The PDK used here is IHP SG13G2 with a modified .lib file: the timing, capacitance and power values were changed, while the .lef, .gds and wire RC files are unchanged. All results below are for the modified .lib, and differ from what the original PDK gives.

File: config.mk
export PLATFORM = ihp-sg13g2
export DESIGN_NAME = byte_parity_rx
export DESIGN_NICKNAME = d
export VERILOG_FILES = /design/src/rtl/byte_parity_rx.sv
export SDC_FILE = /design/constraint.sdc
export NUM_CORES = 1
export LEC_CHECK = 0
export ABC_AREA = 1
export ABC_CLOCK_PERIOD_IN_PS = 1800
export BUFFER_PORTS_ARGS = -buffer_cell sg13g2_buf_2
export CAP_MARGIN = 10
export CORE_ASPECT_RATIO = 1.2
export CORE_MARGIN = 20
export CORE_UTILIZATION = 55
export DETAILED_ROUTE_END_ITERATION = 6
export LIB_FILES = /design/modified/sg13g2_stdcell_typ_1p20V_25C.lib
export PLACE_DENSITY = 0.77
export SYNTH_ARGS = -nofsm -noshare
export SYNTH_HDL_FRONTEND = slang
export SYNTH_SLANG_ARGS = --single-unit
File: constraint.sdc
create_clock -name clk -period 1.8 [get_ports clk]
set_input_delay 0.36 -clock clk [delete_from_list [all_inputs] [get_ports clk]]
set_output_delay 0.36 -clock clk [all_outputs]
set_load 0.02 [all_outputs]
File: src/rtl/byte_parity_rx.sv
// Serial byte receiver: start + 8 data (LSB first) + parity + stop, with
// parity/framing errors and all-zero / all-ones status of the received byte.
module byte_parity_rx #(
  parameter int CLKS_PER_BIT = 4,
  parameter bit PARITY_ODD   = 1'b0
) (
  input  logic       clk,
  input  logic       rst,
  input  logic       rx,
  output logic [7:0] data,
  output logic       valid,
  output logic       parity_err,
  output logic       frame_err,
  output logic       all_zero,
  output logic       all_ones,
  output logic       busy
);

  localparam int HALF = CLKS_PER_BIT / 2;
  localparam int TW   = (CLKS_PER_BIT > 2) ? $clog2(CLKS_PER_BIT) : 1;

  typedef enum logic [2:0] {IDLE, START, DATA, PARITY, STOP, BREAK} state_t;

  state_t          state;
  logic [TW-1:0]   timer;
  logic [2:0]      index;
  logic [7:0]      shift;
  logic            par_bad;
  logic            bit_end;
  logic            half_end;

  // The timer restarts at zero on every sample point, so each bit period is
  // exactly CLKS_PER_BIT cycles and sample points never drift.
  assign bit_end  = (timer == TW'(CLKS_PER_BIT - 1));
  assign half_end = (timer == TW'(HALF - 1));

  always_ff @(posedge clk or posedge rst) begin
    if (rst) begin
      state      <= IDLE;
      timer      <= '0;
      index      <= '0;
      shift      <= '0;
      par_bad    <= 1'b0;
      data       <= '0;
      valid      <= 1'b0;
      parity_err <= 1'b0;
      frame_err  <= 1'b0;
      all_zero   <= 1'b0;
      all_ones   <= 1'b0;
      busy       <= 1'b0;
    end else begin
      valid <= 1'b0;
      case (state)
        IDLE: begin
          if (!rx) begin
            state <= START;
            timer <= '0;
            busy  <= 1'b1;
          end
        end
        START: begin
          if (half_end) begin
            timer <= '0;
            index <= '0;
            if (!rx) begin
              state <= DATA;
            end else begin
              state <= IDLE;
              busy  <= 1'b0;
            end
          end else begin
            timer <= timer + TW'(1);
          end
        end
        DATA: begin
          if (bit_end) begin
            timer        <= '0;
            shift[index] <= rx;
            if (index == 3'd7) begin
              index <= '0;
              state <= PARITY;
            end else begin
              index <= index + 3'd1;
            end
          end else begin
            timer <= timer + TW'(1);
          end
        end
        PARITY: begin
          if (bit_end) begin
            timer   <= '0;
            par_bad <= rx ^ (^shift) ^ PARITY_ODD;
            state   <= STOP;
          end else begin
            timer <= timer + TW'(1);
          end
        end
        STOP: begin
          if (bit_end) begin
            timer      <= '0;
            valid      <= 1'b1;
            data       <= shift;
            parity_err <= par_bad;
            frame_err  <= ~rx;
            all_zero   <= ~|shift;
            all_ones   <= &shift;
            if (rx) begin
              state <= IDLE;
              busy  <= 1'b0;
            end else begin
              state <= BREAK;
            end
          end else begin
            timer <= timer + TW'(1);
          end
        end
        BREAK: begin
          if (rx) begin
            state <= IDLE;
            busy  <= 1'b0;
          end
        end
        default: begin
          state <= IDLE;
          busy  <= 1'b0;
        end
      endcase
    end
  end

endmodule

File: ihp-sg13g2_excerpts/config.mk
# Excerpt of ihp-sg13g2/config.mk
# A value set with ?= is a default, which the design's own settings replace.
export DONT_USE_CELLS += \
sg13g2_lgcp_1 \
sg13g2_sighold \
sg13g2_slgcp_1 \
sg13g2_dfrbp_2
export IO_PLACER_V ?= Metal2
export IO_PLACER_H ?= Metal3
export MIN_ROUTING_LAYER    ?= Metal2
export MAX_ROUTING_LAYER    ?= Metal5
File: ihp-sg13g2_excerpts/tech.lef
# Excerpt of ihp-sg13g2/lef/sg13g2_tech.lef
LAYER Metal2
  TYPE ROUTING ;
  DIRECTION VERTICAL ;
  PITCH 0.48 ;
  WIDTH 0.20 ;
END Metal2
LAYER Metal3
  TYPE ROUTING ;
  DIRECTION HORIZONTAL ;
  PITCH 0.42 ;
  WIDTH 0.20 ;
END Metal3
LAYER Metal4
  TYPE ROUTING ;
  DIRECTION VERTICAL ;
  PITCH 0.48 ;
  WIDTH 0.20 ;
END Metal4
LAYER Metal5
  TYPE ROUTING ;
  DIRECTION HORIZONTAL ;
  PITCH 0.42 ;
  WIDTH 0.20 ;
END Metal5
# Excerpt of ihp-sg13g2/lef/sg13g2_stdcell.lef
SITE CoreSite
  CLASS CORE ;
  SIZE 0.48 BY 3.78 ;
END CoreSite
File: ihp-sg13g2_excerpts/setRC.tcl
# Excerpt of ihp-sg13g2/setRC.tcl
# Resistance in kohm and capacitance in pF, per um of wire. Final timing uses extracted values instead.
set_layer_rc -layer Metal2 -resistance 2.53519E-03 -capacitance 1.69121E-04
set_layer_rc -layer Metal3 -resistance 1.54329E-03 -capacitance 1.82832E-04
set_layer_rc -layer Metal4 -resistance 6.31424E-04 -capacitance 1.66454E-04
set_layer_rc -layer Metal5 -resistance 6.84051E-04 -capacitance 8.57431E-05
set_wire_rc -signal -resistance 2.07259E-03 -capacitance 1.73072E-04
set_wire_rc -clock -resistance 2.48603E-03 -capacitance 1.44812E-04
File: ihp-sg13g2_excerpts/modified/cells.lib
/* modified .lib (not the original values) */
/* Excerpt of the modified library that the flow read. It holds, for a selection of cell families,
   the type with the most total area after synthesis (run 1). Some cells of the worst setup path
   after layout (run 1) are included. Delay tables are given for some arcs of that path, cut to the
   rows and columns near its slews and loads. Of an arc's conditions, only those that set its delay
   on the path are kept. Further tables are examples, with their first few index points only.
   Everything else is left out. */
/* /design/modified/sg13g2_stdcell_typ_1p20V_25C.lib (modified) */
library (sg13g2_stdcell_typ_1p20V_25C) {
  delay_model : table_lookup;
  capacitive_load_unit (1,pf);
  leakage_power_unit : "1pW";
  time_unit : "1ns";
  voltage_unit : "1V";
  input_threshold_pct_fall : 50;
  input_threshold_pct_rise : 50;
  nom_voltage : 1.2;
  output_threshold_pct_fall : 50;
  output_threshold_pct_rise : 50;
  slew_lower_threshold_pct_fall : 20;
  slew_lower_threshold_pct_rise : 20;
  slew_upper_threshold_pct_fall : 80;
  slew_upper_threshold_pct_rise : 80;
  power_lut_template (POWER_7x7ds1) {
    variable_1 : input_transition_time;
    variable_2 : total_output_net_capacitance;
  }
  lu_table_template (TIMING_DELAY_7x7ds1) {
    variable_1 : input_net_transition;
    variable_2 : total_output_net_capacitance;
  }
  power_lut_template (passive_POWER_7x1ds1) {
    variable_1 : input_transition_time;
  }
  cell (sg13g2_a21oi_1) {
    area : 9.072;
    cell_leakage_power : 138.517;
    pin (Y) {
      direction : "output";
      function : "!((A1*A2)+B1)";
      max_capacitance : 0.3;
      timing () {
        related_pin : "A1";
        timing_sense : negative_unate;
        timing_type : combinational;
        cell_rise (TIMING_DELAY_7x7ds1) {
          index_1 ("0.0186, 0.0966");
          index_2 ("0.001, 0.0234");
          values ( \
            "0.0675507, 0.257332", \
            "0.104613, 0.304073" \
          );
        }
      }
    }
    pin (A1) {
      direction : "input";
      capacitance : 0.00367698;
      rise_capacitance : 0.00364282;
      fall_capacitance : 0.00371114;
    }
    pin (A2) {
      direction : "input";
      capacitance : 0.00372038;
      rise_capacitance : 0.0037769;
      fall_capacitance : 0.00366386;
    }
    pin (B1) {
      direction : "input";
      capacitance : 0.00351151;
      rise_capacitance : 0.00359754;
      fall_capacitance : 0.0034255;
    }
  }
  cell (sg13g2_buf_1) {
    area : 7.2576;
    pin (X) {
      direction : "output";
      function : "A";
      max_capacitance : 0.3;
      timing () {
        related_pin : "A";
        timing_sense : positive_unate;
        timing_type : combinational;
        cell_fall (TIMING_DELAY_7x7ds1) {
          index_1 ("0.0186, 0.0966");
          index_2 ("0.001, 0.0234");
          values ( \
            "0.0674538, 0.1381", \
            "0.109416, 0.181934" \
          );
        }
      }
    }
    pin (A) {
      direction : "input";
      capacitance : 0.00251236;
      rise_capacitance : 0.00254493;
      fall_capacitance : 0.0024798;
    }
  }
  cell (sg13g2_buf_4) {
    area : 14.5152;
    cell_leakage_power : 367.716;
    pin (X) {
      direction : "output";
      function : "A";
      max_capacitance : 1.2;
    }
    pin (A) {
      direction : "input";
      capacitance : 0.00410939;
      rise_capacitance : 0.00428371;
      fall_capacitance : 0.00393507;
    }
  }
  cell (sg13g2_dfrbpq_1) {
    area : 48.9888;
    cell_leakage_power : 515.621;
    pin (Q) {
      direction : "output";
      function : "IQ";
      max_capacitance : 0.3;
      timing () {
        related_pin : "CLK";
        timing_sense : non_unate;
        timing_type : rising_edge;
        cell_fall (TIMING_DELAY_7x7ds1) {
          index_1 ("0.0186, 0.0966, 0.174");
          index_2 ("0.001, 0.0234, 0.039, 0.0648");
          values ( \
            "0.160456, 0.217483, 0.25348, 0.312893", \
            "0.19957, 0.256727, 0.292867, 0.352249", \
            "0.225864, 0.282991, 0.319092, 0.378455" \
          );
        }
      }
    }
    pin (CLK) {
      direction : "input";
      capacitance : 0.00310204;
      rise_capacitance : 0.00332567;
      fall_capacitance : 0.00284114;
      internal_power () {
        rise_power (passive_POWER_7x1ds1) {
          index_1 ("0.0186, 0.0966, 0.174");
          values ( \
            "0.00961072, 0.00927463, 0.0092976" \
          );
        }
      }
    }
    pin (D) {
      direction : "input";
      capacitance : 0.00158997;
      rise_capacitance : 0.00157867;
      fall_capacitance : 0.00160129;
    }
    pin (RESET_B) {
      direction : "input";
      capacitance : 0.00569706;
      rise_capacitance : 0.00570818;
      fall_capacitance : 0.00568779;
    }
    ff (IQ,IQN) {
      clear : "RESET_B'";
      clocked_on : "CLK";
      next_state : "D";
    }
  }
  cell (sg13g2_inv_1) {
    area : 5.4432;
    cell_leakage_power : 57.3329;
    pin (Y) {
      direction : "output";
      function : "!(A)";
      max_capacitance : 0.3;
      timing () {
        related_pin : "A";
        timing_sense : negative_unate;
        timing_type : combinational;
        cell_rise (TIMING_DELAY_7x7ds1) {
          index_1 ("0.0186, 0.0966, 0.174");
          index_2 ("0.001, 0.0234");
          values ( \
            "0.0345487, 0.142627", \
            "0.0669201, 0.213997", \
            "0.0830916, 0.27053" \
          );
        }
      }
    }
    pin (A) {
      direction : "input";
      capacitance : 0.00275275;
      rise_capacitance : 0.00280243;
      fall_capacitance : 0.00270308;
    }
  }
  cell (sg13g2_mux2_1) {
    area : 18.144;
    cell_leakage_power : 275.9;
    pin (X) {
      direction : "output";
      function : "(!S*A0)+(S*A1)";
      max_capacitance : 0.3;
      timing () {
        related_pin : "A0";
        timing_sense : positive_unate;
        timing_type : combinational;
        cell_rise (TIMING_DELAY_7x7ds1) {
          index_1 ("0.0186, 0.0966, 0.174");
          index_2 ("0.001, 0.0234");
          values ( \
            "0.12131, 0.229746", \
            "0.17584, 0.284787", \
            "0.212948, 0.323266" \
          );
        }
      }
    }
    pin (A0) {
      direction : "input";
      capacitance : 0.00389277;
      rise_capacitance : 0.00395221;
      fall_capacitance : 0.00383331;
    }
    pin (A1) {
      direction : "input";
      capacitance : 0.00403845;
      rise_capacitance : 0.00409766;
      fall_capacitance : 0.00397925;
    }
    pin (S) {
      direction : "input";
      capacitance : 0.00707043;
      rise_capacitance : 0.00713523;
      fall_capacitance : 0.00700564;
    }
  }
  cell (sg13g2_nand2_1) {
    area : 7.2576;
    cell_leakage_power : 60.1217;
    pin (Y) {
      direction : "output";
      function : "!(A*B)";
      max_capacitance : 0.3;
      timing () {
        related_pin : "A";
        timing_sense : negative_unate;
        timing_type : combinational;
        cell_rise (TIMING_DELAY_7x7ds1) {
          index_1 ("0.0186, 0.0966");
          index_2 ("0.001, 0.0234");
          values ( \
            "0.0240811, 0.0920719", \
            "0.0463279, 0.137284" \
          );
        }
      }
      internal_power () {
        related_pin : "B";
        rise_power (POWER_7x7ds1) {
          index_1 ("0.0186, 0.0966");
          index_2 ("0.001, 0.0234");
          values ( \
            "0.00264705, 0.00284726", \
            "0.00244003, 0.00266253" \
          );
        }
      }
    }
    pin (A) {
      direction : "input";
      capacitance : 0.00282821;
      rise_capacitance : 0.00286909;
      fall_capacitance : 0.00278734;
    }
    pin (B) {
      direction : "input";
      capacitance : 0.00291856;
      rise_capacitance : 0.00303411;
      fall_capacitance : 0.002803;
    }
  }
  cell (sg13g2_nand3_1) {
    area : 9.072;
    pin (Y) {
      direction : "output";
      function : "!(A*B*C)";
      max_capacitance : 0.3;
      timing () {
        related_pin : "A";
        timing_sense : negative_unate;
        timing_type : combinational;
        cell_fall (TIMING_DELAY_7x7ds1) {
          index_1 ("0.174, 0.3294, 0.6408");
          index_2 ("0.001, 0.0234, 0.039, 0.0648");
          values ( \
            "0.0907712, 0.267469, 0.36864, 0.532157", \
            "0.114635, 0.329879, 0.441091, 0.610411", \
            "0.149299, 0.42579, 0.558898, 0.751048" \
          );
        }
      }
    }
    pin (A) {
      direction : "input";
      capacitance : 0.00282217;
      rise_capacitance : 0.00285743;
      fall_capacitance : 0.00278692;
    }
    pin (B) {
      direction : "input";
      capacitance : 0.0029493;
      rise_capacitance : 0.00305261;
      fall_capacitance : 0.00284599;
    }
    pin (C) {
      direction : "input";
      capacitance : 0.00291959;
      rise_capacitance : 0.00303825;
      fall_capacitance : 0.00280093;
    }
  }
  cell (sg13g2_nor2_2) {
    area : 10.8864;
    cell_leakage_power : 217.278;
    pin (Y) {
      direction : "output";
      function : "!(A+B)";
      max_capacitance : 0.3;
      timing () {
        related_pin : "A";
        timing_sense : negative_unate;
        timing_type : combinational;
        cell_rise (TIMING_DELAY_7x7ds1) {
          index_1 ("0.0186, 0.0966, 0.174");
          index_2 ("0.001, 0.0234");
          values ( \
            "0.065395, 0.176297", \
            "0.104129, 0.227251", \
            "0.12382, 0.266812" \
          );
        }
      }
    }
    pin (A) {
      direction : "input";
      capacitance : 0.00609349;
      rise_capacitance : 0.00604548;
      fall_capacitance : 0.00614149;
    }
    pin (B) {
      direction : "input";
      capacitance : 0.00588454;
      rise_capacitance : 0.00603868;
      fall_capacitance : 0.00573039;
    }
  }
  cell (sg13g2_o21ai_1) {
    area : 9.072;
    cell_leakage_power : 139.304;
    pin (Y) {
      direction : "output";
      function : "!((A1+A2)*B1)";
      max_capacitance : 0.3;
      timing () {
        related_pin : "B1";
        timing_sense : negative_unate;
        timing_type : combinational;
        when : "(!A1 * A2)";
        cell_fall (TIMING_DELAY_7x7ds1) {
          index_1 ("0.0186, 0.0966, 0.174");
          index_2 ("0.001, 0.0234");
          values ( \
            "0.0500733, 0.20569", \
            "0.0841627, 0.270444", \
            "0.102265, 0.325799" \
          );
        }
      }
      internal_power () {
        related_pin : "B1";
        rise_power (POWER_7x7ds1) {
          index_1 ("0.0186, 0.0966");
          index_2 ("0.001, 0.0234");
          values ( \
            "0.00181245, 0.00236207", \
            "0.00164831, 0.00210947" \
          );
        }
      }
    }
    pin (A1) {
      direction : "input";
      capacitance : 0.00343898;
      rise_capacitance : 0.00353346;
      fall_capacitance : 0.0033445;
    }
    pin (A2) {
      direction : "input";
      capacitance : 0.00340741;
      rise_capacitance : 0.00359809;
      fall_capacitance : 0.00321673;
    }
    pin (B1) {
      direction : "input";
      capacitance : 0.00327382;
      rise_capacitance : 0.00336561;
      fall_capacitance : 0.00318203;
    }
  }
  cell (sg13g2_or4_1) {
    area : 14.5152;
    cell_leakage_power : 173.753;
    pin (X) {
      direction : "output";
      function : "(A+B+C+D)";
      max_capacitance : 0.3;
      timing () {
        related_pin : "A";
        timing_sense : positive_unate;
        timing_type : combinational;
        cell_rise (TIMING_DELAY_7x7ds1) {
          index_1 ("0.0186, 0.0966");
          index_2 ("0.001, 0.0234, 0.039");
          values ( \
            "0.075656, 0.153654, 0.203141", \
            "0.123906, 0.201732, 0.251236" \
          );
        }
      }
    }
    pin (A) {
      direction : "input";
      capacitance : 0.00274312;
      rise_capacitance : 0.00275708;
      fall_capacitance : 0.00272916;
    }
    pin (B) {
      direction : "input";
      capacitance : 0.00264698;
      rise_capacitance : 0.00268419;
      fall_capacitance : 0.00260978;
    }
    pin (C) {
      direction : "input";
      capacitance : 0.00261225;
      rise_capacitance : 0.00266629;
      fall_capacitance : 0.00255823;
    }
    pin (D) {
      direction : "input";
      capacitance : 0.00252523;
      rise_capacitance : 0.00263576;
      fall_capacitance : 0.00241469;
    }
  }
  cell (sg13g2_xor2_1) {
    area : 14.5152;
    cell_leakage_power : 153.398;
    pin (X) {
      direction : "output";
      function : "(A^B)";
      max_capacitance : 0.3;
      timing () {
        related_pin : "A";
        timing_sense : non_unate;
        timing_type : combinational;
        cell_rise (TIMING_DELAY_7x7ds1) {
          index_1 ("0.0186, 0.0966, 0.174");
          index_2 ("0.001, 0.0234");
          values ( \
            "0.102771, 0.333667", \
            "0.152844, 0.391592", \
            "0.183487, 0.440353" \
          );
        }
      }
    }
    pin (A) {
      direction : "input";
      capacitance : 0.00597508;
      rise_capacitance : 0.0060462;
      fall_capacitance : 0.00590396;
    }
    pin (B) {
      direction : "input";
      capacitance : 0.00534103;
      rise_capacitance : 0.00542544;
      fall_capacitance : 0.00525663;
    }
  }
}
The following results are with the modified .lib, not the original.
After elaboration in Yosys (flattened, before gate mapping):

Cells that the tools add are included.

* bits in registers: 31
* bits of input ports: 3
* output and inout port bits: 14

* add/subtract/negate cells: 2
* order comparisons: 2
* equal/unequal tests: 15
* mux-type cells: 28
* bitwise gates (word level): 3
* reductions and logical operators: 17

Operator list (count)
* 3-bit two-way mux: 11
* 3-bit case mux with 6 select lines: 1
* 2-bit != test (second input constant): 7
* 3-bit == test (second input constant): 3
* 8-bit bitwise mux: 1
* 2-bit two-way mux: 4
* 2-bit AND reduction: 4
* 8-bit AND reduction: 1
* 8-bit OR reduction: 1
* 8-bit parity: 1
* 1-bit two-way mux: 7
* 7-bit AND reduction: 1
* 3-bit by 2-bit == test with 1-bit output (second input constant): 2
* 2-bit case mux with 3 select lines: 1
* 3-bit case mux with 2 select lines: 1
* 1-bit case mux with 5 select lines: 1
* 3-bit by 4-bit less-than comparator with 1-bit output (second input constant): 1
* 4-bit AND reduction: 1
* 3-bit by 1-bit adder with 3-bit output (second input constant): 1
* 1-bit demux with 3-bit select: 1
* 3-bit by 1-bit == test with 1-bit output (second input constant): 1
* 3-bit by 1-bit >= comparator with 1-bit output (second input constant): 1
* 3-bit zero test: 1
* 3-bit AND reduction: 1
* 11 further kinds: 12

Depth between registers and ports, before layout:

Gate-level depths: netlist (run 1).

* depth after elaboration: 5
* mapped depth: 11
* gate-level depth less buffers: 11

Worst setup path before layout (run 1):

OpenSTA, ideal clock, no wires.

* path kind: register -> register
* start: register state[1]
* end: register busy
* setup time: 0.125 ns
* arrival: 0.940 ns
* path slack: 0.734 ns
* stages on the path, launching flop included: 10
* path buffers: 0
* period minus slack after synthesis: 1.066 ns
* cell sequence: dfrbpq_1 > inv_1 > nand3_1 > inv_2 > nand2_1 > nand3_1 > inv_2 > nand3_1 > nand2_1 > nand2_1

* cells in the longest elaborated chain, start to end: 4

Ends and longest elaborated chain
* from (decl): line 24 `state_t state;`
* from (signal assigned): line 39 `state <= IDLE;`
* from (signal assigned): line 56 `state <= START;`
* from (signal assigned): line 66 `state <= DATA;`
* 3-bit by 2-bit == test with 1-bit output: line 53 `case (state)`
* 2-bit OR reduction (no source line)
* 1-bit NOT (no source line)
* 4-bit AND reduction (no source line)
* to (signal assigned): line 50 `busy <= 1'b0;`
* to (signal assigned): line 58 `busy <= 1'b1;`
* to (signal assigned): line 69 `busy <= 1'b0;`
* to (decl): line 16 `output logic busy`

Several ways; a longest one is shown, not always the timed one.
A chain may end at the register's enable or synchronous reset.

Worst setup path after layout (run 1):

* start: register state[0]
* end: register data[2]

* cells in the longest elaborated chain, start to end: 2

Ends and longest elaborated chain
* 3-bit == test: line 53
* 2-bit AND reduction (no source line)
* to (signal assigned): line 102 `data <= shift;`
* to (decl): line 10 `output logic [7:0] data,`

Every way passes these cells.

The excerpt's cells in the synthesized netlist (run 1):

Cells by type
* dfrbpq_1: count 31, area of all instances 1518.7 um^2
* nand2_1: count 63, area of all instances 457.2 um^2
* nand3_1: count 23, area of all instances 208.7 um^2
* o21ai_1: count 18, area of all instances 163.3 um^2
* inv_1: count 20, area of all instances 108.9 um^2
* buf_4: count 5, area of all instances 72.6 um^2
* mux2_1: count 4, area of all instances 72.6 um^2
* nor2_2: count 4, area of all instances 43.5 um^2
* or4_1: count 2, area of all instances 29.0 um^2
* xor2_1: count 1, area of all instances 14.5 um^2
* a21oi_1: count 1, area of all instances 9.1 um^2
* types not in the excerpt (9): count 32, area of all instances 324.8 um^2
* total: count 204, area of all instances 3022.8 um^2

Cell delays on the worst setup path of the routed design (run 1):

With extracted wires. A load is pins plus wire; the timer also models wire resistance, so a delay can differ from the table's value at that load.

* path kind: register -> register
* clock arrival at the launching flip-flop: 0.2970 ns

Arc by arc
* dfrbpq_1: timing arc CLK -> Q, edges rise -> fall, input wire delay 0.0000 ns, input transition 0.0486 ns, fanout 6, load capacitance 0.0311 pF, cell delay 0.2502 ns, output arrival 0.5472 ns
* nor2_2: timing arc A -> Y, edges fall -> rise, input wire delay 0.0005 ns, input transition 0.1049 ns, fanout 5, load capacitance 0.0208 pF, cell delay 0.2171 ns, output arrival 0.7647 ns
* nand3_1: timing arc A -> Y, edges rise -> fall, input wire delay 0.0002 ns, input transition 0.1820 ns, fanout 6, load capacitance 0.0333 pF, cell delay 0.3350 ns, output arrival 1.0999 ns
* buf_4: timing arc A -> X, edges fall -> fall, input wire delay 0.0004 ns, input transition 0.3160 ns, fanout 8, load capacitance 0.0304 pF, cell delay 0.2295 ns, output arrival 1.3298 ns
* buf_1: timing arc A -> X, edges fall -> fall, input wire delay 0.0003 ns, input transition 0.0611 ns, fanout 2, load capacitance 0.0093 pF, cell delay 0.1169 ns, output arrival 1.4470 ns
* nand2_1: timing arc A -> Y, edges fall -> rise, input wire delay 0.0000 ns, input transition 0.0494 ns, fanout 1, load capacitance 0.0060 pF, cell delay 0.0501 ns, output arrival 1.4972 ns
* o21ai_1: timing arc B1 -> Y, edges rise -> fall, input wire delay 0.0001 ns, input transition 0.0425 ns, fanout 1, load capacitance 0.0054 pF, cell delay 0.0930 ns, output arrival 1.5903 ns

* arrival: 1.5904 ns
* required time: 1.9593 ns
* path slack: 0.3689 ns

The following results are with the modified .lib, not the original.
==> flow_results.xml, run 1 <==
<?xml version="1.0" encoding="UTF-8"?>
<metrics>
  <group name="global_route">
    <metric name="globalRoute.totalOverflow" unit="">0</metric>
    <metric name="grt_usage" unit="">0.0575</metric>
    <metric name="antenna_found_initial" unit="">0</metric>
    <metric name="first_global_vias" unit="">1339</metric>
    <metric name="grt_max_degree" unit="">9</metric>
    <metric name="grt_pass1_wl" unit="mm">7.98</metric>
  </group>
  <group name="outcome">
    <metric name="run_status" unit="">finished clean</metric>
  </group>
  <group name="critical_path">
    <metric name="critical_path_data_arrival_time" unit="ns">1.59</metric>
    <metric name="worstSetupPathType" unit="">register to register</metric>
    <metric name="worst_ep_required_time" unit="ns">1.96</metric>
    <metric name="worst_setup_ep_type" unit="">register</metric>
    <metric name="startpoint_type" unit="">register</metric>
    <metric name="critical_path_peak_fanout" unit="">8</metric>
    <metric name="slack_of_the_worst_reg_to_reg_path" unit="ns">0.37</metric>
    <metric name="worst_r2r_path_depth" unit="">6</metric>
    <metric name="timing.rr.end" unit="">data[2]</metric>
    <metric name="rr_startpoint" unit="">state[0]</metric>
  </group>
  <group name="yosys">
    <metric name="synth_top_area_frac" unit="">0.502</metric>
    <metric name="post_synth.cell_area_avg" unit="um^2">14.8</metric>
    <metric name="synth.yosys.warnings" unit="">1</metric>
    <metric name="synth.lib_cells_used.distinct" unit="">20</metric>
    <metric name="synth.yosys.seq_area_share" unit="">0.502</metric>
    <metric name="syn_nets" unit="">207</metric>
    <metric name="cell_with_the_most_instances_after_synthesis" unit="">nand2_1</metric>
    <metric name="synth_flop_cell" unit="">dfrbpq_1</metric>
    <metric name="yosys.area.top_type" unit="">dfrbpq_1</metric>
    <metric name="ys_ff_latch" unit="">31</metric>
    <metric name="netlist_top_cells_count" unit="">nand2_1 (63), dfrbpq_1 (31), nand3_1 (23), inv_1 (20), o21ai_1 (18)</metric>
    <metric name="synth_area" unit="mm^2">0.00302</metric>
    <metric name="postSynthCellCount" unit="">204</metric>
    <metric name="synthTopCellsByArea" unit="">dfrbpq_1 (50%), nand2_1 (15%), nand3_1 (6.9%), o21ai_1 (5.4%), inv_1 (3.6%)</metric>
  </group>
  <group name="cts">
    <metric name="cts_made_buffers" unit="">9</metric>
    <metric name="cts.root.buffer_cell" unit="">buf_4</metric>
    <metric name="cts_buffer_depth" unit="">2</metric>
    <metric name="ctsResizeCount" unit="">0</metric>
    <metric name="htreeDepth" unit="">3</metric>
    <metric name="insertion_delay" unit="ns">0.30</metric>
    <metric name="cts_hold_buf" unit="">0</metric>
    <metric name="cts_tree" unit="">built</metric>
    <metric name="cts.reportedPaths.clkPinSlew" unit="ns">0.05</metric>
    <metric name="postCtsSetupBuffers" unit="">0</metric>
    <metric name="cts_sinks" unit="">31</metric>
  </group>
  <group name="power">
    <metric name="p_seq_frac" unit="">0.516</metric>
    <metric name="power.share.combinational" unit="">0.290</metric>
    <metric name="vdd.ir_drop.worst" unit="mV">7.33</metric>
    <metric name="p_int" unit="uW">1500</metric>
    <metric name="switching_share" unit="">0.285</metric>
    <metric name="power_density" unit="mW/mm^2">637</metric>
    <metric name="power_leakage" unit="uW">0.155</metric>
    <metric name="power.net_switching" unit="uW">599</metric>
    <metric name="power_frac_clock" unit="">0.194</metric>
  </group>
  <group name="floorplanning">
    <metric name="chipWidth" unit="um">108</metric>
    <metric name="core-area" unit="mm^2">0.00508</metric>
    <metric name="num_io_pins" unit="">17</metric>
    <metric name="die_ht" unit="um">121</metric>
    <metric name="start_util" unit="">0.595</metric>
    <metric name="rows" unit="">20</metric>
    <metric name="dieArea" unit="mm^2">0.0131</metric>
    <metric name="n_tap_cell" unit="">0</metric>
  </group>
  <group name="sta">
    <metric name="finalSetupTns" unit="ns">0</metric>
    <metric name="final-hold-violation-count" unit="">0</metric>
    <metric name="fin_crit" unit="ns">1.43</metric>
    <metric name="postLayoutSetupSlackWorst" unit="ns">0.369</metric>
    <metric name="fmax" unit="GHz">0.699</metric>
    <metric name="finalSetupViolCount" unit="">0</metric>
    <metric name="timing_worst_slew_pin_value" unit="ns">0.351</metric>
    <metric name="final-max-slew-violation-count" unit="">0</metric>
    <metric name="final_min_period_over_clock_period" unit="">0.795</metric>
    <metric name="final.setup_skew" unit="ns">0.00548</metric>
    <metric name="drv_fanout" unit="">0</metric>
    <metric name="max_transition_margin" unit="">0.860</metric>
    <metric name="grt_setup_unrepaired" unit="">false</metric>
  </group>
  <group name="final_layout">
    <metric name="design_area" unit="mm^2">0.00330</metric>
    <metric name="final_nets" unit="">238</metric>
    <metric name="area_growth_syn_to_layout" unit="%">9.12</metric>
    <metric name="layout_cell_share_with_drive_strength_beyond_1" unit="">0.192</metric>
    <metric name="antenna_cells_inserted" unit="">0</metric>
  </group>
  <group name="placement">
    <metric name="place_area" unit="mm^2">0.00316</metric>
    <metric name="post-dp-hpwl" unit="mm">3.84</metric>
    <metric name="place_congestion" unit="">0.465</metric>
    <metric name="port_buffers" unit="">16</metric>
    <metric name="pre_cts_ws" unit="ns">0.398</metric>
  </group>
  <group name="drt">
    <metric name="num_vias" unit="">1392</metric>
    <metric name="wirelength" unit="mm">4.82</metric>
    <metric name="dr.pass1.iters" unit="">5</metric>
    <metric name="drt.antenna.violating_nets" unit="">0</metric>
    <metric name="drt_iter0_drc" unit="">116</metric>
    <metric name="drt-vias-per-instance" unit="">5.95</metric>
    <metric name="post_drt_wl_per_cell" unit="um">20.6</metric>
    <metric name="drc" unit="">0</metric>
  </group>
  <group name="worst_hold_path">
    <metric name="min_delay_worst_endpoint" unit="">busy</metric>
    <metric name="timing.hold.worst.start" unit="">busy</metric>
    <metric name="timing.hold.worst_path_depth" unit="">2</metric>
    <metric name="worstHoldPathType" unit="">register to register</metric>
  </group>
  <group name="flow_run">
    <metric name="max_cap_violation_count" unit="">0</metric>
  </group>
</metrics>
how the worst max path moves through the flow:
stage	end	slack, ns	start	depth (start not counted)
2_1_floorplan	all_ones	0.19	rst	1
3_3_place_gp	index[1]	0.47	rst	3
3_5_place_dp	data[2]	0.40	state[0]	6
4_1_cts	data[2]	0.38	state[0]	6
5_1_grt	data[2]	0.29	state[0]	6
6_report	data[2]	0.37	state[0]	6
critical path, stage by stage (launching register included):
cell,delay (ns)
dfrbpq_1,0.25
nor2_2,0.22
nand3_1,0.34
buf_4,0.23
buf_1,0.12
nand2_1,0.05
o21ai_1,0.09
sequential cells by signal (all words and copies together) (netlist names), 2 cells and up:
signal,count
index,3
state,3
shift,8
timer,2
data,8
layout make-up:
cell class / count / area (um^2)
fill: 268 / 1780
sequential: 31 / 1520
multi-input combinational: 140 / 1240
timing repair buffer: 26 / 232
inverter: 27 / 167
clock buffer: 10 / 140
layout by cell type (no fill, tap or decap):
cell type	Yosys	routed
nand3_1	23	23
nor2_1	1	1
inv_4	2	2
dfrbpq_1	31	31
or4_1	2	2
nand2b_1	9	9
a21oi_1	1	1
inv_1	20	20
buf_1	0	8
buf_4	5	11
nand2_2	5	5
nand4_1	7	7
buf_2	0	17
nand2b_2	1	1
mux2_1	4	4
nor3_1	1	1
xor2_1	1	1
nand2_1	63	63
inv_2	5	5
nor2_2	4	4
o21ai_1	18	18
power groups by stage:
stage                     Sequential, uW  Clock [uW]  Combinational, uW
after global routing                1100         446                681
final                               1080         407                609
after global placement              1090           0                585
after floorplan                     1130           0                396
after CTS                           1080         418                613
after detailed placement            1100           0                606
metal layers:
layer   wire length [um]  vias to the layer above  global-route usage
Metal1                 -                      742                   -
Metal2              2680                      603               0.157
Metal3              1950                       47              0.0816
Metal4               192                        0                   0
Metal5                 0                        -                   0
logic make-up (layout without fill, tap and decap cells):
group / count (synthesis) / after routing / synth area share
xor+xnor: 1 / 1 / 0.00480
mux: 4 / 4 / 0.0240
buf+inv: 33 / 63 / 0.0870
flops: 31 / 31 / 0.502
compound gates: 19 / 19 / 0.0570
simple gates: 116 / 116 / 0.325
metrics by stage:
stage	total power (uW)	hold WS (ns)	util	instances
after CTS	2120	0.322	0.649	234
after global placement	1670	0.297	0.622	224
final	2100	0.310	0.649	234
after floorplan	1520	0.290	-	204
after global routing	2230	0.344	0.649	234
after detailed placement	1700	0.298	0.622	224
Power figures use the tool's default switching activity.
==> run 2, diff against run 1 <==
Settings changed: ABC_CLOCK_PERIOD_IN_PS 1800 to 1400.
Clock period 1.8 ns to 1.4 ns, I/O delays scaled along.
The following results are with the modified .lib, not the original.
==> run 2 against run 1 <==
  * Combinational power rose by 28%
  * Register-to-register slack worse by 0.32 ns
  * Flip-flop and latch count is the same
  * Sequential share of layout area decreased by 0.37 points
  * Critical path depth shrank 1
  * Wire length down 0.39%
  * Largest cell class unchanged
  * Largest power group unchanged
  * Highest routed layer is now Metal5
==> flow_results.xml, run 2 (synthesis results as in run 1) <==
<?xml version="1.0" encoding="UTF-8"?>
<metrics>
  <group name="global_route">
    <metric name="first_global_vias" unit="">1323</metric>
    <metric name="grt_usage" unit="">0.0551</metric>
    <metric name="globalRoute.totalOverflow" unit="">0</metric>
    <metric name="antenna_found_initial" unit="">0</metric>
    <metric name="grt_pass1_wl" unit="mm">7.73</metric>
    <metric name="grt_max_degree" unit="">9</metric>
  </group>
  <group name="sta">
    <metric name="final.setup_skew" unit="ns">0.00971</metric>
    <metric name="drv_fanout" unit="">0</metric>
    <metric name="final-max-slew-violation-count" unit="">0</metric>
    <metric name="timing.hold.ws" unit="ns">0.265</metric>
    <metric name="final-hold-violation-count" unit="">0</metric>
    <metric name="final_min_period_over_clock_period" unit="">0.964</metric>
    <metric name="finalSetupViolCount" unit="">0</metric>
    <metric name="timing_worst_slew_pin_value" unit="ns">0.322</metric>
    <metric name="fin_crit" unit="ns">1.35</metric>
    <metric name="fmax" unit="GHz">0.741</metric>
    <metric name="max_transition_margin" unit="">0.872</metric>
  </group>
  <group name="placement">
    <metric name="port_buffers" unit="">16</metric>
    <metric name="placed_cells_incl_taps" unit="">227</metric>
    <metric name="post-dp-hpwl" unit="mm">3.75</metric>
    <metric name="place_congestion" unit="">0.464</metric>
    <metric name="place_area" unit="mm^2">0.00317</metric>
  </group>
  <group name="floorplanning">
    <metric name="rows" unit="">20</metric>
    <metric name="chipWidth" unit="um">108</metric>
    <metric name="n_tap_cell" unit="">0</metric>
    <metric name="start_util" unit="">0.595</metric>
    <metric name="dieArea" unit="mm^2">0.0131</metric>
    <metric name="num_io_pins" unit="">17</metric>
    <metric name="core-area" unit="mm^2">0.00508</metric>
    <metric name="die_ht" unit="um">121</metric>
  </group>
  <group name="power">
    <metric name="power_leakage" unit="uW">0.154</metric>
    <metric name="power.net_switching" unit="uW">770</metric>
    <metric name="power_density" unit="mW/mm^2">812</metric>
    <metric name="p_int" unit="uW">1930</metric>
    <metric name="vdd.ir_drop.worst" unit="mV">12.6</metric>
    <metric name="p_seq_frac" unit="">0.517</metric>
    <metric name="switching_share" unit="">0.285</metric>
    <metric name="power.share.combinational" unit="">0.289</metric>
    <metric name="power_frac_clock" unit="">0.194</metric>
  </group>
  <group name="outcome">
    <metric name="run_status" unit="">finished clean</metric>
  </group>
  <group name="cts">
    <metric name="cts_sinks" unit="">31</metric>
    <metric name="cts_made_buffers" unit="">9</metric>
    <metric name="insertion_delay" unit="ns">0.30</metric>
    <metric name="htreeDepth" unit="">3</metric>
    <metric name="cts_tree" unit="">built</metric>
    <metric name="cts_buffer_depth" unit="">2</metric>
    <metric name="cts_hold_buf" unit="">0</metric>
    <metric name="cts.reportedPaths.clkPinSlew" unit="ns">0.05</metric>
    <metric name="cts.root.buffer_cell" unit="">buf_4</metric>
  </group>
  <group name="critical_path">
    <metric name="rr_startpoint" unit="">state[1]</metric>
    <metric name="worst_ep_required_time" unit="ns">1.56</metric>
    <metric name="worst_setup_ep_type" unit="">register</metric>
    <metric name="worst_setup_path_endpoint" unit="">data[7]</metric>
    <metric name="worstSetupPathType" unit="">register to register</metric>
    <metric name="timing.rr.end" unit="">data[7]</metric>
    <metric name="worst_r2r_path_depth" unit="">5</metric>
    <metric name="critical_path_peak_fanout" unit="">6</metric>
    <metric name="startpoint_type" unit="">register</metric>
    <metric name="slack_of_the_worst_reg_to_reg_path" unit="ns">0.05</metric>
    <metric name="critPathLaunch" unit="">state[1]</metric>
    <metric name="critical_path_data_arrival_time" unit="ns">1.51</metric>
  </group>
  <group name="drt">
    <metric name="wirelength" unit="mm">4.80</metric>
    <metric name="num_vias" unit="">1384</metric>
    <metric name="post_drt_wl_per_cell" unit="um">20.1</metric>
    <metric name="drt_iter0_drc" unit="">77</metric>
    <metric name="drc" unit="">0</metric>
    <metric name="drt.antenna.violating_nets" unit="">0</metric>
    <metric name="drt-vias-per-instance" unit="">5.79</metric>
    <metric name="dr.pass1.iters" unit="">4</metric>
  </group>
  <group name="flow_run">
    <metric name="max_cap_violation_count" unit="">0</metric>
  </group>
  <group name="worst_hold_path">
    <metric name="worstHoldPathType" unit="">primary input to register</metric>
  </group>
  <group name="final_layout">
    <metric name="design_area" unit="mm^2">0.00333</metric>
    <metric name="layout_cell_share_with_drive_strength_beyond_1" unit="">0.197</metric>
    <metric name="multi_input_gate_area_in_the_final_layout" unit="mm^2">0.00124</metric>
    <metric name="antenna_cells_inserted" unit="">0</metric>
    <metric name="fillers" unit="">264</metric>
    <metric name="final_nets" unit="">243</metric>
    <metric name="area_growth_syn_to_layout" unit="%">10.3</metric>
    <metric name="layout_commonest_cell" unit="">nand2_1</metric>
    <metric name="count_of_placed_standard_cells_in_the_final_layout_fillers_left_out" unit="">239</metric>
    <metric name="layout_common_cells" unit="">nand2_1 (63), dfrbpq_1 (29), nand3_1 (23)</metric>
    <metric name="biggestRegsByFlops" unit="">data (8), shift (8)</metric>
    <metric name="area.sequential" unit="mm^2">0.00152</metric>
  </group>
</metrics>
## run 2: cell types whose count changed in the layout (fill, tap and decap cells not counted)
cell / before / now
buf_1: 8 / 14
inv_2: 5 / 6
dfrbpq_2: 0 / 2
dfrbpq_1: 31 / 29
inv_1: 20 / 19
buf_4: 11 / 10
## run 2: what timing repair did
action,in CTS,in global routing
setup buffers,0,2
endpoints found under the setup margin,0,9
gates resized for setup,0,3
## run 2: routing by layer
layer,global-route usage,up-vias,wire length (um)
Metal1,-,753,-
Metal2,0.151,592,2780
Metal3,0.0775,37,1840
Metal4,0.000375,2,167
Metal5,0,-,7
## run 2: final cells by class
cell class                      instances  area share
Sequential cell                        31       0.457
Inverter                               27      0.0506
Multi-Input combinational cell        140       0.372
Timing Repair Buffer                   31      0.0784
Clock buffer                           10      0.0419
## run 2: critical path, cell delays in order (launching register included)
cell	delay (ns)
dfrbpq_1	0.25
nor2_2	0.19
nand3_1	0.22
buf_1	0.15
buf_1	0.16
mux2_1	0.25
## run 2: worst min path at each step
stage                end  slack, ns  cells past startpoint  startpoint
6_report       frame_err       0.27                      2          rx
3_5_place_dp        busy       0.30                      2        busy
4_1_cts        frame_err       0.26                      2          rx
5_1_grt        frame_err       0.27                      2          rx
3_3_place_gp        busy       0.30                      2        busy
2_1_floorplan   shift[4]       0.29                      2    shift[4]
## run 2: power groups by stage
stage / clock, uW / sequential (uW) / combinational, uW
after floorplan: 0 / 1450 / 509
after global placement: 0 / 1400 / 753
after detailed placement: 0 / 1410 / 779
after CTS: 537 / 1390 / 785
after global routing: 573 / 1420 / 864
final: 526 / 1400 / 782
## run 2: per-stage QoR
step	utilization	setup TNS [ns]	total power (uW)	setup WS [ns]
final	0.656	0	2700	0.0501
after global routing	0.656	-0.0256	2850	-0.0178
after CTS	0.651	0	2720	0.0759
after detailed placement	0.624	0	2190	0.0905
after global placement	0.624	0	2150	0.174
after floorplan	-	0	1950	0.334
==> run 3, diff against run 2 <==
Settings changed: ABC_AREA 1 to not set.
The following results are with the modified .lib, not the original.
==> run 3 against run 2 <==
  * The run now ends with setup timing unresolved
  * Flip-flop and latch count is the same
  * Die area fell by 2.7%
  * Worst hold slack gained 0.065 ns
  * Cell count down 6.7%
  * Total power grew 12%
  * Clock power grew 14%
  * Fmax decreased by 7.7%
  * Register-to-register slack got worse by 0.11 ns
  * Clock skew up 0.0026 ns
  * Via count fell by 1.5%
  * Critical path type unchanged
==> flow_results.xml, run 3 <==
<?xml version="1.0" encoding="UTF-8"?>
<metrics>
  <group name="outcome">
    <metric name="run_status" unit="">finished with violations</metric>
    <metric name="violated_checks" unit="">setup timing</metric>
  </group>
  <group name="sta">
    <metric name="grt_setup_unrepaired" unit="">true</metric>
    <metric name="fin_crit" unit="ns">1.46</metric>
    <metric name="final_min_period_over_clock_period" unit="">1.04</metric>
    <metric name="timing_worst_slew_pin_value" unit="ns">0.313</metric>
    <metric name="final-hold-violation-count" unit="">0</metric>
    <metric name="finalSetupTns" unit="ns">-0.124</metric>
    <metric name="drv_fanout" unit="">0</metric>
    <metric name="final-max-slew-violation-count" unit="">0</metric>
    <metric name="finalSetupViolCount" unit="">5</metric>
    <metric name="timing.hold.ws" unit="ns">0.330</metric>
    <metric name="fmax" unit="GHz">0.684</metric>
    <metric name="postLayoutSetupSlackWorst" unit="ns">-0.0621</metric>
    <metric name="final.setup_skew" unit="ns">0.0123</metric>
    <metric name="max_transition_margin" unit="">0.875</metric>
  </group>
  <group name="final_layout">
    <metric name="layout_cell_share_with_drive_strength_beyond_1" unit="">0.260</metric>
    <metric name="fillers" unit="">216</metric>
    <metric name="final_nets" unit="">221</metric>
    <metric name="antenna_cells_inserted" unit="">0</metric>
    <metric name="biggestRegsByFlops" unit="">data (8), shift (8)</metric>
    <metric name="layout_common_cells" unit="">buf_1 (37), dfrbpq_1 (25), buf_2 (22)</metric>
    <metric name="area_growth_syn_to_layout" unit="%">23.1</metric>
    <metric name="layout_commonest_cell" unit="">buf_1</metric>
  </group>
  <group name="floorplanning">
    <metric name="chipWidth" unit="um">106</metric>
    <metric name="dieArea" unit="mm^2">0.0127</metric>
    <metric name="rows" unit="">20</metric>
    <metric name="core-area" unit="mm^2">0.00497</metric>
    <metric name="num_io_pins" unit="">17</metric>
    <metric name="start_util" unit="">0.583</metric>
    <metric name="die_ht" unit="um">120</metric>
    <metric name="n_tap_cell" unit="">0</metric>
  </group>
  <group name="critical_path">
    <metric name="worst_setup_ep_type" unit="">register</metric>
    <metric name="worst_ep_required_time" unit="ns">1.57</metric>
    <metric name="critical_path_peak_fanout" unit="">2</metric>
    <metric name="worstSetupPathType" unit="">register to register</metric>
    <metric name="critical-path-top-cell-by-count" unit="">xnor2_1</metric>
    <metric name="critical_path.slowest_cell" unit="">xnor2_1</metric>
    <metric name="worst_r2r_path_depth" unit="">5</metric>
    <metric name="critical_path_data_arrival_time" unit="ns">1.63</metric>
    <metric name="slowest_delay" unit="ns">0.25</metric>
    <metric name="startpoint_type" unit="">register</metric>
    <metric name="crit_chain" unit="">xnor2_1 -&gt; xnor2_1 -&gt; xnor2_1 -&gt; xnor2_1 -&gt; mux2_1</metric>
  </group>
  <group name="placement">
    <metric name="port_buffers" unit="">16</metric>
    <metric name="post-dp-hpwl" unit="mm">3.89</metric>
    <metric name="place_congestion" unit="">0.475</metric>
  </group>
  <group name="yosys">
    <metric name="netlist_top_cells_count" unit="">dfrbpq_1 (31), mux2_1 (19), nand2_1 (15), nor2_1 (14), o21ai_1 (8)</metric>
    <metric name="postSynthCellCount" unit="">158</metric>
    <metric name="ys_ff_latch" unit="">31</metric>
    <metric name="yosys.area.top_type" unit="">dfrbpq_1</metric>
    <metric name="synth.lib_cells_used.distinct" unit="">27</metric>
    <metric name="cell_with_the_most_instances_after_synthesis" unit="">dfrbpq_1</metric>
    <metric name="synth_top_area_frac" unit="">0.524</metric>
    <metric name="synthTopCellsByArea" unit="">dfrbpq_1 (52%), mux2_1 (12%), nand2_1 (3.8%), nor2_1 (3.5%), xnor2_1 (3.0%)</metric>
    <metric name="syn_nets" unit="">161</metric>
    <metric name="synth.yosys.warnings" unit="">1</metric>
    <metric name="synth.yosys.seq_area_share" unit="">0.524</metric>
    <metric name="synth_area" unit="mm^2">0.00290</metric>
    <metric name="synth_flop_cell" unit="">dfrbpq_1</metric>
    <metric name="post_synth.cell_area_avg" unit="um^2">18.4</metric>
  </group>
  <group name="cts">
    <metric name="insertion_delay" unit="ns">0.31</metric>
    <metric name="htreeDepth" unit="">3</metric>
    <metric name="cts_buffer_depth" unit="">2</metric>
    <metric name="cts.root.buffer_cell" unit="">buf_4</metric>
    <metric name="cts_sinks" unit="">31</metric>
    <metric name="cts_tree" unit="">built</metric>
    <metric name="cts_made_buffers" unit="">9</metric>
    <metric name="cts.reportedPaths.clkPinSlew" unit="ns">0.05</metric>
    <metric name="cts_hold_buf" unit="">0</metric>
  </group>
  <group name="drt">
    <metric name="post_drt_wl_per_cell" unit="um">23.0</metric>
    <metric name="detailroute.wirelength.metal4" unit="um">148</metric>
    <metric name="routed-wl-metal3" unit="mm">1.92</metric>
    <metric name="wirelength" unit="mm">5.12</metric>
    <metric name="wl_metal2" unit="mm">3.05</metric>
    <metric name="drt.antenna.violating_nets" unit="">0</metric>
    <metric name="drc" unit="">0</metric>
    <metric name="drt_iter0_drc" unit="">116</metric>
    <metric name="drt-vias-per-instance" unit="">6.11</metric>
    <metric name="dr.pass1.iters" unit="">4</metric>
    <metric name="highest-signal-layer" unit="">Metal4</metric>
    <metric name="num_vias" unit="">1363</metric>
  </group>
  <group name="global_route">
    <metric name="antenna_found_initial" unit="">0</metric>
    <metric name="grt_pass1_wl" unit="mm">8.18</metric>
    <metric name="first_global_vias" unit="">1296</metric>
    <metric name="grt_usage" unit="">0.0616</metric>
    <metric name="grt_max_degree" unit="">9</metric>
    <metric name="globalRoute.totalOverflow" unit="">0</metric>
  </group>
  <group name="flow_run">
    <metric name="max_cap_violation_count" unit="">0</metric>
  </group>
  <group name="power">
    <metric name="power_density" unit="mW/mm^2">852</metric>
    <metric name="power_leakage" unit="uW">0.140</metric>
    <metric name="vdd.ir_drop.worst" unit="mV">7.84</metric>
  </group>
  <group name="worst_hold_path">
    <metric name="worstHoldPathType" unit="">primary input to asynchronous set/reset pin</metric>
  </group>
</metrics>
## run 3: timing repair
action                     in CTS  in global routing
hold endpoints to repair        0                  0
resized for setup               9                 13
setup endpoints to repair      19                 27
setup buffers                   5                  5
pin swaps                       8                  9
## run 3: report_power, final
| group | switching, uW | internal [uW] | total, uW |
|---|---|---|---|
| Clock | 229 | 369 | 598 |
| Sequential | 90.5 | 1270 | 1360 |
| Combinational | 520 | 559 | 1080 |
## run 3: area by class of cell
class | instances | area [um^2] | area share
Multi-Input combinational cell | 113 | 1320 | 0.369
Inverter | 6 | 34.5 | 0.00966
Clock buffer | 16 | 183 | 0.0513
Timing Repair Buffer | 57 | 506 | 0.142
Sequential cell | 31 | 1530 | 0.429
## run 3: final timing paths
path	start	slack (ns)	endpoint
max in group asynchronous	rst	0.66	shift[4]
min	rst	0.33	shift[2]
min reg2reg	frame_err	0.34	frame_err
min in group clk	frame_err	0.34	frame_err
max	shift[6]	-0.06	par_bad
max reg2reg	shift[6]	-0.06	par_bad
## run 3: critical path: cells and delay by family, from the launching register on
kind,cells,cell delay (ns)
DFF,1,0.20
xor gates and xnor gates,4,0.91
muxes,1,0.22
## run 3: cell families after synthesis
group                     after synthesis  share of synthesized area
muxes                                  21                      0.133
xor gates and xnor gates                8                     0.0401
DFF                                    31                      0.524
AOI/OAI and AO/OA                      22                     0.0782
and+or+nand+nor                        62                      0.186
buffers and inverters                  14                     0.0388
## run 3: through the flow
stage | util | instance area [um^2] | power, uW | setup slack (ns) | cells
2_1_floorplan | - | 2910 | 2020 | 0.00318 | 158
3_3_place_gp | 0.649 | 3220 | 2250 | -0.0512 | 199
3_5_place_dp | 0.649 | 3220 | 2290 | -0.112 | 199
4_1_cts | 0.703 | 3500 | 2980 | -0.0847 | 220
5_1_grt | 0.718 | 3570 | 3190 | -0.170 | 223
6_report | 0.718 | 3570 | 3040 | -0.0621 | 223
## run 3: per-layer routing
| metal | global-route usage | up-vias |
|---|---|---|
| Metal2 | 0.177 | 625 |
| Metal4 | 0 | 0 |
| Metal3 | 0.0813 | 35 |
| Metal1 | - | 703 |
| Metal5 | 0 | - |
